[src/rtl/tiny_mmio_resp.sv]
// tiny_mmio_resp -- memory-mapped byte responder on the core data bus.
//
// Decodes a 4-byte window at BASE in data space (ramsel=1):
//   offset 0 DATA   : write pushes into the TX FIFO, read peeks the head (0 if empty)
//   offset 1 STATUS : {timer_flag, underflow, overflow, count[2:0], full, empty};
//                     reading clears bits 7:5 (a same-cycle set wins)
//   offset 2 CMP    : timer compare register (read/write)
//   offset 3 CNT    : timer counter (read, write loads)
//
// Build option: define TINY_MMIO_TIMER_EN to include the timer (CMP, CNT,
// STATUS bit 7, irq). Without it, offsets 2/3 read 0, writes there are
// ignored, and irq is tied low.
//
// Ports:
//   clk, reset          single clock, asynchronous active-high reset
//   read, write         core bus strobes
//   addr, wdata         core bus address and write data
//   ramsel              1 = data space access
//   rdata               registered read data, valid the cycle after the read strobe
//   tx_data, tx_valid   FIFO head and non-empty indication
//   tx_ready            sink acceptance
//   irq                 timer flag level
//
// Drain handshake: tx_valid is high whenever the FIFO holds data and tx_data
// is the head entry; the head is consumed on every rising edge where
// tx_valid && tx_ready. tx_valid never depends on tx_ready.
//
// DEPTH must be 2 or 4; pointers use the natural binary wrap at those sizes.

module tiny_mmio_resp #(
   parameter logic [7:0] BASE  = 8'hFC,
   parameter int         DEPTH = 4
) (
   input  logic       clk,
   input  logic       reset,
   input  logic       read,
   input  logic       write,
   input  logic [7:0] addr,
   input  logic [7:0] wdata,
   input  logic       ramsel,
   output logic [7:0] rdata,
   output logic [7:0] tx_data,
   output logic       tx_valid,
   input  logic       tx_ready,
   output logic       irq
);

   localparam int         PW       = (DEPTH == 4) ? 2 : 1;
   localparam logic [2:0] FULL_CNT = 3'(DEPTH);

   logic [7:0]    mem_q [DEPTH];
   logic [7:0]    mem_d [DEPTH];
   logic [PW-1:0] rd_ptr_q, rd_ptr_d;
   logic [PW-1:0] wr_ptr_q, wr_ptr_d;
   logic [2:0]    count_q, count_d;
   logic          ovf_q, ovf_d;
   logic          udf_q, udf_d;
   logic [7:0]    rdata_q, rdata_d;

   logic          sel, wr_en, rd_en, status_rd;
   logic [1:0]    off;
   logic          empty, full, push, pop, push_ok;
   logic [7:0]    head, status;

   // Timer-facing values; tied to zero when the timer is not built.
   logic          tflag;
   logic [7:0]    cmp_rd, cnt_rd;

   assign sel       = ramsel && (addr[7:2] == BASE[7:2]);
   assign off       = addr[1:0];
   assign wr_en     = sel && write;
   assign rd_en     = sel && read;
   assign status_rd = rd_en && (off == 2'd1);

   assign empty    = (count_q == 3'd0);
   assign full     = (count_q == FULL_CNT);
   assign head     = mem_q[rd_ptr_q];
   assign pop      = !empty && tx_ready;
   assign push     = wr_en && (off == 2'd0);
   // A push into a full FIFO still fits when the head leaves on the same edge.
   assign push_ok  = push && (!full || pop);

   assign status   = {tflag, udf_q, ovf_q, count_q, full, empty};

   assign tx_valid = !empty;
   assign tx_data  = empty ? 8'h00 : head;
   assign rdata    = rdata_q;

   always_comb begin
      mem_d    = mem_q;
      rd_ptr_d = rd_ptr_q;
      wr_ptr_d = wr_ptr_q;
      count_d  = count_q + 3'(push_ok) - 3'(pop);
      ovf_d    = ovf_q;
      udf_d    = udf_q;
      rdata_d  = rdata_q;

      if (push_ok) begin
         mem_d[wr_ptr_q] = wdata;
         wr_ptr_d        = wr_ptr_q + 1'b1;
      end
      if (pop) begin
         rd_ptr_d = rd_ptr_q + 1'b1;
      end

      // Sticky bits: clear on STATUS read, but a set in the same cycle wins.
      if (status_rd) begin
         ovf_d = 1'b0;
         udf_d = 1'b0;
      end
      if (push && full && !pop) begin
         ovf_d = 1'b1;
      end
      if (rd_en && (off == 2'd0) && empty) begin
         udf_d = 1'b1;
      end

      if (rd_en) begin
         case (off)
            2'd0:    rdata_d = empty ? 8'h00 : head;
            2'd1:    rdata_d = status;
            2'd2:    rdata_d = cmp_rd;
            default: rdata_d = cnt_rd;
         endcase
      end
   end

   always_ff @(posedge clk or posedge reset) begin
      if (reset) begin
         for (int i = 0; i < DEPTH; i++) begin
            mem_q[i] <= 8'h00;
         end
         rd_ptr_q <= '0;
         wr_ptr_q <= '0;
         count_q  <= 3'd0;
         ovf_q    <= 1'b0;
         udf_q    <= 1'b0;
         rdata_q  <= 8'h00;
      end else begin
         mem_q    <= mem_d;
         rd_ptr_q <= rd_ptr_d;
         wr_ptr_q <= wr_ptr_d;
         count_q  <= count_d;
         ovf_q    <= ovf_d;
         udf_q    <= udf_d;
         rdata_q  <= rdata_d;
      end
   end

`ifdef TINY_MMIO_TIMER_EN
   logic [7:0] cmp_q, cmp_d;
   logic [7:0] cnt_q, cnt_d;
   logic       tflag_q, tflag_d;
   logic       match;

   always_comb begin
      match   = (cnt_q == cmp_q);
      cmp_d   = cmp_q;
      tflag_d = tflag_q;

      if (wr_en && (off == 2'd2)) begin
         cmp_d = wdata;
      end

      // A CNT write beats both the match reload and the free-running increment.
      if (wr_en && (off == 2'd3)) begin
         cnt_d = wdata;
      end else if (match) begin
         cnt_d = 8'h00;
      end else begin
         cnt_d = cnt_q + 8'h01;
      end

      if (status_rd) begin
         tflag_d = 1'b0;
      end
      if (match) begin
         tflag_d = 1'b1;
      end
   end

   always_ff @(posedge clk or posedge reset) begin
      if (reset) begin
         cmp_q   <= 8'hFF;
         cnt_q   <= 8'h00;
         tflag_q <= 1'b0;
      end else begin
         cmp_q   <= cmp_d;
         cnt_q   <= cnt_d;
         tflag_q <= tflag_d;
      end
   end

   assign tflag  = tflag_q;
   assign cmp_rd = cmp_q;
   assign cnt_rd = cnt_q;
   assign irq    = tflag_q;
`else
   assign tflag  = 1'b0;
   assign cmp_rd = 8'h00;
   assign cnt_rd = 8'h00;
   assign irq    = 1'b0;
`endif

endmodule

[config.mk]
export PLATFORM = asap7
export DESIGN_NAME = tiny_mmio_resp
export DESIGN_NICKNAME = d
export VERILOG_FILES = /design/src/rtl/tiny_mmio_resp.sv
export SDC_FILE = /design/constraint.sdc
export NUM_CORES = 1
export LEC_CHECK = 0
export ABC_AREA = 0
export BUFFER_PORTS_ARGS = -buffer_cell BUFx4_ASAP7_75t_R
export CELL_PAD_IN_SITES_DETAIL_PLACEMENT = 1
export CELL_PAD_IN_SITES_GLOBAL_PLACEMENT = 1
export CORE_MARGIN = 2
export CORE_UTILIZATION = 51
export CORNER = WC
export CTS_CLUSTER_DIAMETER = 20
export DETAILED_ROUTE_END_ITERATION = 8
export GPL_ROUTABILITY_DRIVEN = 0
export MAX_ROUTING_LAYER = M5
export PLACE_DENSITY_LB_ADDON = 0.08
export SYNTH_ARGS = -nofsm -noshare
export SYNTH_HDL_FRONTEND = slang
export SYNTH_SLANG_ARGS = --single-unit
[constraint.sdc]
# times in ps, capacitances in fF
create_clock -name clk -period 800 [get_ports clk]
set_input_delay 80 -clock clk [delete_from_list [all_inputs] [get_ports clk]]
set_output_delay 80 -clock clk [all_outputs]
set_load 5 [all_outputs]
# ---- Word-level counts from Yosys, hierarchy flattened
# Index checks and enable logic that the tools add are counted.
dict set report totals {
  register_bits 49
  latch_bits 0
  ramBits 0
  mem_bits_ro 0
  in_bits 22
  out_inout_bits 18
  wordCells 53
  memories 0
}
dict set report classes {
  add_sub_neg 4
  mul 0
  div_mod_pow 0
  magnitude_cmp 3
  n_eq_ne 3
  n_shift 0
  n_mux 11
  bitwise_logic 2
  n_reduce_logical 20
}
# op count
set ops {}
lappend ops {{$bwmux 32} 1}
lappend ops {{$mux 8} 4}
lappend ops {{$bmux 8 s2} 1}
lappend ops {{$demux 8 s2} 1}
lappend ops {{$pmux 8 s2} 1}
lappend ops {{$logic_and 1x1->1} 12}
lappend ops {{$eq 6x6->1 const B} 1}
lappend ops {{$ge 3x3->1 const B} 2}
lappend ops {{$not 2->3} 2}
lappend ops {{$add 2x1->2 const B} 2}
lappend ops {{$reduce_bool 2->1} 2}
lappend ops {{$add 3x1->3} 1}
lappend ops {{$eq 3x3->1 const B} 1}
lappend ops {{$logic_not 1->1} 3}
lappend ops {{$logic_not 3->1} 1}
lappend ops {{$lt 3x1->1 const B} 1}
lappend ops {{$mux 1} 3}
lappend ops {{$sub 3x1->3} 1}
lappend ops {{$eq 2x1->1 const B} 1}
lappend ops {{$logic_not 2->1} 1}
lappend ops {{$logic_or 1x1->1} 1}

# ---- Depth between registers and ports, before layout
# Gate-level depths: netlist of the first run.
dict set report logic_depth {
  depth_word 7
  depth_mapped 9
}

# ---- Worst setup path before layout of the first run
# OpenSTA, ideal clock, no wires.
dict set report synth_timing {
  path_kind {in2reg}
  start {input port addr[7]}
  end {register count_q[2]}
  setup_ps 34.6
  arrival_time_ps 482.2
  slack_ps 283.2
  path_stages 9
  n_path_buf 2
  path_cell_list {AND4x1 BUFx6f AND4x2 BUFx6f XNOR2x2 AND2x2 FAx1 XNOR2x2 XNOR2x2}
}
dict set report synth_via {
  elab_chain_cells 7
}
# element line
set synth_rtl {}
lappend synth_rtl {{start, declared} 38} ;# input logic [7:0] addr,
lappend synth_rtl {{$eq 6x6->1} 69} ;# assign sel = ramsel && (addr[7:2] == BASE[7:2]);
lappend synth_rtl {{$logic_and 1x1->1} 69}
lappend synth_rtl {{$logic_and 1x1->1} 71} ;# assign wr_en = sel && write;
lappend synth_rtl {{$logic_and 1x1->1} 79} ;# assign push = wr_en && (off == 2'd0);
lappend synth_rtl {{$logic_and 1x1->1} 81} ;# assign push_ok = push && (!full || pop);
lappend synth_rtl {{$add 3x1->3} 93} ;# count_d = count_q + 3'(push_ok) - 3'(pop);
lappend synth_rtl {{$sub 3x1->3} 93}
lappend synth_rtl {{net count_d[2]} 55} ;# logic [2:0] count_q, count_d;
lappend synth_rtl {{end signal, assigned} 143} ;# count_q <= count_d;
lappend synth_rtl {{end, declared} 55}
# The timed path passes the listed nets, and every way through them passes these cells.
# A chain may end at the register's enable or synchronous reset.

# ---- Final worst setup path of the first run
dict set report layout_timing {
  start {register rd_ptr_q[0]}
  end {output port tx_data[0]}
}
dict set report layout_via {
  elab_chain_cells 5
}
# element line
set layout_rtl {}
lappend layout_rtl {{start, declared} 53} ;# logic [PW-1:0] rd_ptr_q, rd_ptr_d;
lappend layout_rtl {{start signal, assigned} 141} ;# rd_ptr_q <= rd_ptr_d;
lappend layout_rtl {{$not 2->3 (not written as such)} 77} ;# assign head = mem_q[rd_ptr_q];
lappend layout_rtl {{$bmux 8 s2} 77}
lappend layout_rtl {{$mux 8 (not written as such) (2 in a row)} 77}
lappend layout_rtl {{$mux 8} 86} ;# assign tx_data = empty ? 8'h00 : head;
lappend layout_rtl {{end, declared} 42} ;# output logic [7:0] tx_data,
# Every way passes these cells. The select of a mux whose other input is x is not followed.

==> results.py, run 1 <==
metrics = {
    "run_status": {
        "status": "complete, no violations",
    },
    "floorplan": {
        "num_io_pins": 40,
        "die_w_um": 13.03,
        "start_util_pct": 53.75,
        "coreArea_um2": 77.45,
        "die_height_um": 13.03,
        "rows": 32,
        "dieArea_um2": 169.9,
    },
    "synth": {
        "synthesis.area_um2": 41.63,
        "yosysTopAreaCell": "DFFASRHQNx1",
        "ys.flop_type": "DFFASRHQNx1",
        "syn_inst": 293,
        "ys_ff_latch": 49,
        "yosysSeqAreaShare_pct": 44.62,
        "syn_area_per_cell_um2": 0.1421,
        "synth.distinct_cells": 33,
        "yosys_warnings": 1,
        "synthTopCellsByCount": "DFFASRHQNx1 (49), INVx1 (44), AND4x1 (36)",
        "synthArstFlopShare_pct": 100.0,
        "synth.area.top_cells": "DFFASRHQNx1 (45%), AOI21x1 (9.2%), AND4x1 (8.8%), INVx1 (4.6%), OA211x2 (4.5%)",
        "yosysMostFrequentCell": "DFFASRHQNx1",
        "synth_top_area_share_pct": 44.62,
    },
    "min_path": {
        "whs_endpoint": "udf_q$_DFFE_PP0P_",
        "holdPathStages": 2,
        "min-delay-start": "addr[0]",
        "hold_path_class": "in -> reg",
    },
    "sta": {
        "fin_crit_sh_pct": 79.31,
        "whs_ps": 11.27,
        "fin_crit_ps": 634.5,
        "rsz0062_at_grt": "no",
        "fmax_ghz": 1.576,
        "tns_ps": 0,
        "setup_viol": 0,
        "clock-skew-final_ps": 9.245,
        "finalMaxSlewViolations": 0,
        "fin_ws_ps": 165.5,
        "slew_headroom_pct": 28.25,
        "worstMarginPinSlew_ps": 229.6,
        "finalHoldViolations": 0,
    },
    "clock_tree": {
        "htree_levels": 2,
        "numCtsBuffers": 5,
        "max-clock-path-buffers": 2,
        "cts_resized": 0,
        "cts.sinks": 49,
        "clk_pin_slew_ps": 72,
        "cts_root_buf": "BUFx2",
        "ctsHoldBuffers": 0,
        "cts_tree": "built",
        "clk-insertion-delay-late_ps": 86,
        "postCtsSetupBuffers": 0,
    },
    "critical_path": {
        "rr_startpoint": "count_q[1]$_DFF_PP0_",
        "arrival_ps": 555,
        "reg2reg_depth": 7,
        "path_class": "reg -> out",
        "crit_path_end_kind": "primary output",
        "crit_fanout": 18,
        "startpoint_type": "flip-flop",
        "r2r_slack_ps": 272,
        "cp.required_ps": 720,
        "timing.rr.end": "count_q[2]$_DFF_PP0_",
    },
    "finish": {
        "area_growth_pct": 16.81,
        "final_cells": 435,
        "regArea_um2": 18.57,
        "nets": 393,
        "final.fill_count": 587,
        "diodes": 0,
        "drive_gt1_share_pct": 25.61,
        "multi_input_area_um2": 19.04,
    },
    "route": {
        "num_vias": 2950,
        "drc_errors": 0,
        "drt_iter0_markers": 79,
        "antenna_left": 0,
        "drt_wl_total_um": 909,
        "dr.pass1.iters": 3,
        "avgViaCountPerCell": 6.782,
        "routedWlPerCell_um": 2.090,
    },
    "global_route": {
        "grt_overflow": 0,
        "grt_pass1_wl_um": 1414,
        "grt_usage_pct": 8.543,
        "grt_pass1_vias": 2846,
        "grt_max_degree": 38,
    },
    "placed_design": {
        "pre_cts_slack_ps": 253.5,
        "hpwl_um": 691.8,
        "placedCellCount": 427,
        "port_buffers": 38,
    },
    "power_and_ir_drop": {
        "switching_share_pct": 41.06,
        "power.density_nw_per_um2": 3700,
        "p_leak_uw": 0.4774,
        "p_clk_share_pct": 16.6,
        "ir_drop_mv": 1.212,
        "p_sw_uw": 73.87,
        "combPwrFrac_pct": 48.4,
        "p_seq_share_pct": 35.0,
        "p_int_uw": 105.5,
    },
    "run": {
        "max_cap_violations": 0,
    },
}
[state kept, by name, summed over array words and instances, names as in the netlist]
| name | flops |
|---|---|
| count_q | 3 |
| mem_q | 32 |
| ovf_q | 1 |
| rd_ptr_q | 2 |
| rdata | 8 |
| udf_q | 1 |
| wr_ptr_q | 2 |
[cell families (layout without fill, tap and decap cells)]
| group | after synthesis | after routing | share of synthesized area (%) |
|---|---|---|---|
| flip-flops | 49 | 49 | 44.62 |
| adder cells (fa/ha/maj) | 1 | 1 | 0.4904 |
| AND/OR/NAND/NOR | 95 | 95 | 22.28 |
| AO/OA/AOI/OAI | 75 | 75 | 20.63 |
| other | 2 | 50 | 0.2102 |
| XOR/XNOR | 6 | 6 | 2.347 |
| buffers and inverters | 65 | 95 | 9.422 |
[power by group through the flow]
stage / Clock, uW / Combinational, uW / Sequential (uW)
4_1_cts: 30.1 / 87.3 / 62.8
6_report: 29.8 / 87.1 / 62.9
3_3_place_gp: 0 / 86.3 / 64.3
5_1_grt: 31.9 / 90.6 / 63.4
2_1_floorplan: 0 / 70.1 / 59.7
3_5_place_dp: 0 / 87.2 / 64.4
[worst max-delay path, cell delays in order, from the launching register on]
cell         delay [ps]
DFFASRHQNx1         197
BUFx3                95
NAND2x1              20
OA211x2              55
OA21x2               42
BUFx4                50
[layout by cell type, fill, tap and decap left out, drive strengths merged]
cell type and count:
AND3 5, OA21 9, AO211 2, OR5 1, NAND3 2, DFFASRHQN 49, AND5 6, OR3 3
TIELO 1, AND4 37, XOR2 1, FA 1, AO21 12, AND2 7, AO22 1, XNOR2 5
OR2 2, BUF 48, AOI22 2, OR4 4, OA211 16, NOR2 8, NAND2 20, TIEHI 49
INV 47, AOI21 33
[layout make-up]
class                   instances  share of cell area, %
flip-flops and latches         49                  38.20
clock buffers                   6                  1.169
inverters                      45                  4.108
repair buffers                 42                  8.606
well taps                      64                  3.838
multi-input cells             177                  39.16
tie cells                      50                  4.498
clock inverters                 2                 0.4198
[stage by stage]
| stage | cell area [um2] | power, uW | utilization, % |
|---|---|---|---|
| after detailed placement | 47.85 | 151.6 | 61.78 |
| after CTS | 48.62 | 180.3 | 62.78 |
| after global placement | 47.85 | 150.6 | 61.78 |
| final | 48.62 | 179.9 | 62.78 |
| after floorplan | 43.73 | 129.8 | - |
| after global routing | 48.62 | 185.9 | 62.78 |
[worst max-delay path by stage]
stage / cells after the start / slack [ps] / to / from
2_1_floorplan: 9 / 283 / count_q[2]$_DFF_PP0_ / addr[7]
3_3_place_gp: 8 / 261 / count_q[2]$_DFF_PP0_ / addr[7]
3_5_place_dp: 8 / 253 / count_q[2]$_DFF_PP0_ / addr[7]
4_1_cts: 5 / 167 / tx_data[5] / rd_ptr_q[0]$_DFFE_PP0P_
5_1_grt: 5 / 150 / tx_data[0] / rd_ptr_q[0]$_DFFE_PP0P_
6_report: 5 / 165 / tx_data[0] / rd_ptr_q[0]$_DFFE_PP0P_
[routing by layer]
| layer | track usage [%] | wire (um) |
|---|---|---|
| M6 | - | 0 |
| M5 | 1.358 | 23 |
| M7 | - | 0 |
| M4 | 2.202 | 89 |
| M3 | 14.10 | 467 |
| M2 | 14.02 | 329 |
Note: power is estimated with default switching activity, not from simulation.
==> run 2: changes to the inputs <==
ABC_AREA = 1   (was 0)
CORE_UTILIZATION = 43   (was 51)
clock period = 560 ps   (was 800 ps; I/O delays follow)
==> run 2 against run 1 <==
Synthesized cell count up 3.8%; sequential power up 38%; clock-buffer cell count up 1; die area up 17%; non-clock buffer count up 6; combinational power up 70%; sequential share of layout area down 2.6 points; core utilization down 9.1 points; critical endpoint is now tx_data[5].
==> results.py, run 2 <==
metrics = {
    "clock_tree": {
        "cts_tree": "built",
        "clk_pin_slew_ps": 69,
        "max-clock-path-buffers": 2,
        "clk-insertion-delay-late_ps": 85,
        "cts_root_buf": "BUFx2",
        "cts.sinks": 49,
        "htree_levels": 2,
        "numCtsBuffers": 5,
    },
    "power_and_ir_drop": {
        "power.density_nw_per_um2": 5204,
        "p_leak_uw": 0.5312,
        "ir_drop_mv": 1.645,
    },
    "route": {
        "avgViaCountPerCell": 5.983,
        "antenna_left": 0,
        "drc_errors": 0,
        "drt_wl_total_um": 911,
        "num_vias": 2806,
        "drt_iter0_markers": 22,
        "dr.pass1.iters": 2,
        "routedWlPerCell_um": 1.942,
    },
    "critical_path": {
        "startpoint_type": "flip-flop",
        "crit_chain": "BUFx2 > AO21x1 > AO21x1 > AOI21x1 > BUFx4",
        "crit_fanout": 12,
        "cpMaxStageDelayCell": "DFFASRHQNx1",
        "crit_family": "flip-flops",
        "cp.required_ps": 504,
        "worst-path-buf-inv": 2,
        "crit_path_frequent_cell": "AO21x1",
        "path_class": "reg -> out",
        "arrival_ps": 471,
        "crit_path_end_kind": "primary output",
        "slowest_delay_ps": 144,
    },
    "placed_design": {
        "port_buffers": 38,
        "placedCellCount": 455,
        "place_area_um2": 51.12,
        "hpwl_um": 677.3,
    },
    "synth": {
        "synthArstFlopShare_pct": 100.0,
        "synth.area.top_cells": "DFFASRHQNx1 (43%), AO21x1 (12%), NAND2x1 (11%), NAND2x2 (10%), AOI21x1 (4.5%)",
        "syn_inst": 304,
        "yosys_warnings": 1,
        "yosysMostFrequentCell": "AO21x1",
        "synth_top_area_share_pct": 42.59,
        "yosysSeqAreaShare_pct": 42.59,
        "ys_ff_latch": 49,
        "synthesis.area_um2": 43.61,
        "ys.flop_type": "DFFASRHQNx1",
        "synth.distinct_cells": 27,
        "syn_area_per_cell_um2": 0.1435,
        "yosysTopAreaCell": "DFFASRHQNx1",
        "synthTopCellsByCount": "AO21x1 (58), NAND2x1 (54), DFFASRHQNx1 (49)",
    },
    "global_route": {
        "use_m2_pct": 12.53,
        "grt_usage_pct": 7.472,
        "grt_overflow": 0,
        "grt_max_degree": 40,
        "grtUsagem3_pct": 12.08,
        "grt_pass1_vias": 2814,
        "grt.m4_usage_pct": 1.742,
        "grt_pass1_wl_um": 1466,
        "top_usage_layer": "M2",
    },
    "finish": {
        "final_core_util_pct": 53.71,
        "area_growth_pct": 19.59,
        "nets": 419,
        "regMostFlops": "mem_q",
        "multi_input_area_um2": 22.82,
        "layout.cells.most_common": "AO21x1",
        "layout_common_cells": "AO21x1 (58), NAND2x1 (54), DFFASRHQNx1 (49), TIEHIx1 (49), BUFx4 (38)",
        "diodes": 0,
        "drive_gt1_share_pct": 29.47,
        "final.fill_count": 711,
        "largest_register_ffs": 32,
        "regArea_um2": 18.57,
        "final_cells": 469,
        "fin_area_um2": 52.15,
    },
    "sta": {
        "finalHoldViolations": 0,
        "clock-skew-final_ps": 9.285,
        "fin_crit_ps": 527.2,
        "fin_crit_sh_pct": 94.14,
        "fmax_ghz": 1.897,
        "finalMaxSlewViolations": 0,
        "setup_viol": 0,
        "whs_ps": 8.547,
        "slew_headroom_pct": 21.13,
        "rsz0062_at_grt": "no",
        "tns_ps": 0,
        "worstMarginPinSlew_ps": 252.4,
    },
    "run": {
        "max_cap_violations": 0,
    },
    "floorplan": {
        "num_io_pins": 40,
        "dieArea_um2": 198.0,
        "coreArea_um2": 97.10,
        "start_util_pct": 44.91,
        "rows": 36,
        "die_height_um": 14.07,
        "die_w_um": 14.07,
    },
    "run_status": {
        "status": "complete, no violations",
    },
    "min_path": {
        "hold_path_class": "in -> reg",
    },
}
## run 2: cell count changes after synthesis, moves of 6 or more
cell and change:
AO21x1 +47, AND4x1 -36, NAND2x1 +34, NAND2x2 +30
INVx1 -20, AOI21x1 -16, OA211x2 -16, OAI21x1 +7
AND5x1 -6, BUFx3 -6
## run 2: report_power, final
part	internal [uW]	switching, uW	leakage (uW)
Clock	10.7	25.7	0.00801
Sequential	78.2	8.83	0.137
Combinational	63.4	84.1	0.386
Total	152	119	0.531
## run 2: metrics by stage
step | setup slack, ps | power, uW
after floorplan | 67.54 | 200.3
after global placement | 89.76 | 237.8
after detailed placement | 83.26 | 238.6
after CTS | 26.92 | 273.7
after global routing | 11.78 | 282.9
final | 32.84 | 271.4
## run 2: worst paths after layout
check	start	to	slack [ps]	cells past startpoint
max in group asynchronous	reset	mem_q[7]$_DFFE_PP0P_	371	3
worst min register to register	ovf_q$_DFFE_PP0P_	ovf_q$_DFFE_PP0P_	79	1
worst min-delay path	wdata[5]	mem_q[5]$_DFFE_PP0P_	9	3
min in group asynchronous	reset	rdata[4]$_DFFE_PP0P_	31	2
worst max register to register	count_q[2]$_DFF_PP0_	count_q[2]$_DFF_PP0_	80	8
worst max-delay path	rd_ptr_q[1]$_DFFE_PP0P_	tx_data[5]	33	5
## run 2: routing by layer
layer,part of all wire (%),wire length [um],up-vias
M7,0,0,-
M6,0,0,0
M5,3.7,34,0
M4,5.8,53,30
M3,50,457,93
M2,40,366,1578
M1,-,-,1105
## run 2: what timing repair did
action	in CTS	in global routing
hold buffers	0	6
resized for setup	0	0
setup buffers	0	0
endpoints found under the hold margin	0	11
## run 2: area by class of cell
class / count / share of cell area [%]
multi-input cells: 216 / 43.75
flip-flops and latches: 49 / 35.62
repair buffers: 48 / 8.946
tie cells: 50 / 4.193
well taps: 72 / 4.026
inverters: 26 / 2.320
clock buffers: 7 / 0.9785
clock inverters: 1 / 0.1677
## run 2: worst min-delay path, stage by stage
cell and delay [ps]:
BUFx4 38, NAND2x1 23, NAND2x2 12
## run 2: cell families after synthesis
group	after synthesis	share of synthesized area, %
buf+inv	37	4.881
fa+ha+maj	1	0.4681
simple gates	117	29.22
other cells	2	0.2006
compound gates	92	20.39
xor+xnor	6	2.240
flops	49	42.59
==> run 3: changes to the inputs <==
CORE_UTILIZATION = 44   (was 43)
CTS_BUF_LIST = BUFx8_ASAP7_75t_R   (was not set)
==> run 3 against run 2 <==
Register-to-register slack better by 2 ps; design area increased by 0.34%; critical endpoint is now tx_data[6]; clock power rose by 59%; global-route usage grew 0.082 points; largest cell class unchanged; sequential share of layout area decreased by 0.12 points; clock-buffer cell count down 1; core utilization is 0.77 points higher.
==> results.py, run 3 (synthesized netlist as in run 2, its figures left out) <==
metrics = {
    "run_status": {
        "status": "complete, no violations",
    },
    "route": {
        "drc_errors": 0,
        "highest_layer": "M5",
        "drt_iter0_markers": 72,
        "num_vias": 2856,
        "dr.pass1.iters": 2,
        "wl_m2_um": 352,
        "drt_wl_total_um": 909,
        "avgViaCountPerCell": 6.168,
        "m4_length_um": 62,
        "routedWlPerCell_um": 1.963,
        "wl_m3_um": 460,
        "antenna_left": 0,
    },
    "power_and_ir_drop": {
        "ir_drop_mv": 1.780,
        "p_seq_share_pct": 30.0,
        "p_clk_share_pct": 19.9,
        "p_leak_uw": 0.5398,
        "p_sw_uw": 120.1,
        "switching_share_pct": 41.10,
        "power.density_nw_per_um2": 5582,
        "combPwrFrac_pct": 50.1,
        "p_int_uw": 171.5,
    },
    "placed_design": {
        "hpwl_um": 681.1,
        "port_buffers": 38,
        "placedCellCount": 455,
        "place_area_um2": 51.12,
    },
    "critical_path": {
        "slowest_delay_ps": 132,
        "crit_path_end_kind": "primary output",
        "crit_fanout": 12,
        "cpMaxStageDelayCell": "DFFASRHQNx1",
        "arrival_ps": 448,
        "cp.required_ps": 504,
        "worst-path-buf-inv": 2,
        "crit_family": "buffers and inverters",
        "crit_path_frequent_cell": "AO21x1",
        "crit_chain": "BUFx2 > AO21x1 > AO21x1 > AOI21x1 > BUFx4",
        "startpoint_type": "flip-flop",
        "path_class": "reg -> out",
    },
    "global_route": {
        "grt_overflow": 0,
        "grt_max_degree": 40,
        "grt_usage_pct": 7.554,
        "grt_pass1_vias": 2786,
        "grt_pass1_wl_um": 1458,
    },
    "finish": {
        "multi_input_area_um2": 22.82,
        "fin_area_um2": 52.33,
        "regMostFlops": "mem_q",
        "layout_common_cells": "AO21x1 (58), NAND2x1 (54), DFFASRHQNx1 (49), TIEHIx1 (49), BUFx4 (38)",
        "diodes": 0,
        "nets": 413,
        "layout.cells.most_common": "AO21x1",
        "final_cells": 463,
        "area_growth_pct": 19.99,
        "drive_gt1_share_pct": 28.39,
        "final.fill_count": 708,
        "regArea_um2": 18.57,
        "largest_register_ffs": 32,
    },
    "floorplan": {
        "die_height_um": 13.96,
        "start_util_pct": 45.40,
        "rows": 36,
        "dieArea_um2": 194.7,
        "coreArea_um2": 96.05,
        "num_io_pins": 40,
        "die_w_um": 13.96,
    },
    "sta": {
        "finalHoldViolations": 0,
        "fin_crit_ps": 503.6,
        "clock-skew-final_ps": 4.876,
        "rsz0062_at_grt": "no",
        "worstMarginPinSlew_ps": 209.9,
        "fin_crit_sh_pct": 89.93,
        "slew_headroom_pct": 34.41,
        "tns_ps": 0,
        "setup_viol": 0,
        "fmax_ghz": 1.986,
        "finalMaxSlewViolations": 0,
    },
    "clock_tree": {
        "cts.sinks": 49,
        "numCtsBuffers": 5,
        "postCtsSetupBuffers": 0,
        "ctsHoldBuffers": 0,
        "clk-insertion-delay-late_ps": 71,
        "cts_root_buf": "BUFx8",
        "cts_tree": "built",
        "max-clock-path-buffers": 2,
        "htree_levels": 2,
        "clk_pin_slew_ps": 26,
        "cts_resized": 0,
    },
    "min_path": {
        "hold_path_class": "in -> reg",
    },
    "run": {
        "max_cap_violations": 0,
    },
}
run 3: changes by cell type in the layout (fill, tap and decap cells not counted), sizes merged:
cell	delta
BUF	-7
INV	+1
run 3: worst paths after layout:
path / to / cells past startpoint / slack [ps] / from
min reg2reg: udf_q$_DFFE_PP0P_ / 1 / 85 / udf_q$_DFFE_PP0P_
min in group asynchronous: rdata[3]$_DFFE_PP0P_ / 2 / 47 / reset
min: mem_q[31]$_DFFE_PP0P_ / 3 / 31 / wdata[7]
max reg2reg: count_q[2]$_DFF_PP0_ / 8 / 82 / count_q[2]$_DFF_PP0_
max in group asynchronous: rd_ptr_q[0]$_DFFE_PP0P_ / 3 / 363 / reset
max: tx_data[6] / 5 / 56 / rd_ptr_q[1]$_DFFE_PP0P_
run 3: tightest hold or removal path, cell delays in order:
cell	delay (ps)
BUFx4	37
NAND2x1	19
NAND2x1	12
run 3: power groups by stage:
stage	registers (uW)	clock network (uW)	logic (uW)
after global routing	88.4	61.0	155
after CTS	87.9	58.4	149
after global placement	89.4	0	148
after detailed placement	89.7	0	149
final	87.7	58.0	146
after floorplan	87.0	0	113
run 3: layer usage:
metal	track usage (%)	vias to the layer above
M5	1.676	0
M4	1.718	27
M2	12.75	1616
M7	-	-
M1	-	1094
M3	11.98	119
M6	-	0
run 3: layout make-up:
type	count	area share, %
clock buffers	6	2.006
clock inverters	2	0.3065
multi-input cells	216	43.61
tie cells	50	4.179
inverters	26	2.313
well taps	72	4.012
flip-flops and latches	49	35.50
repair buffers	42	8.080
run 3: metrics by stage:
| stage | hold WS, ps | worst slack [ps] | power [uW] | utilization [%] |
|---|---|---|---|---|
| 2_1_floorplan | 62.60 | 67.54 | 200.3 | - |
| 3_3_place_gp | 85.41 | 90.03 | 237.3 | 53.22 |
| 3_5_place_dp | 84.98 | 80.53 | 238.3 | 53.22 |
| 4_1_cts | 29.96 | 48.89 | 295.3 | 54.48 |
| 5_1_grt | 31.33 | 33.74 | 304.1 | 54.48 |
| 6_report | 31.04 | 56.39 | 292.1 | 54.48 |
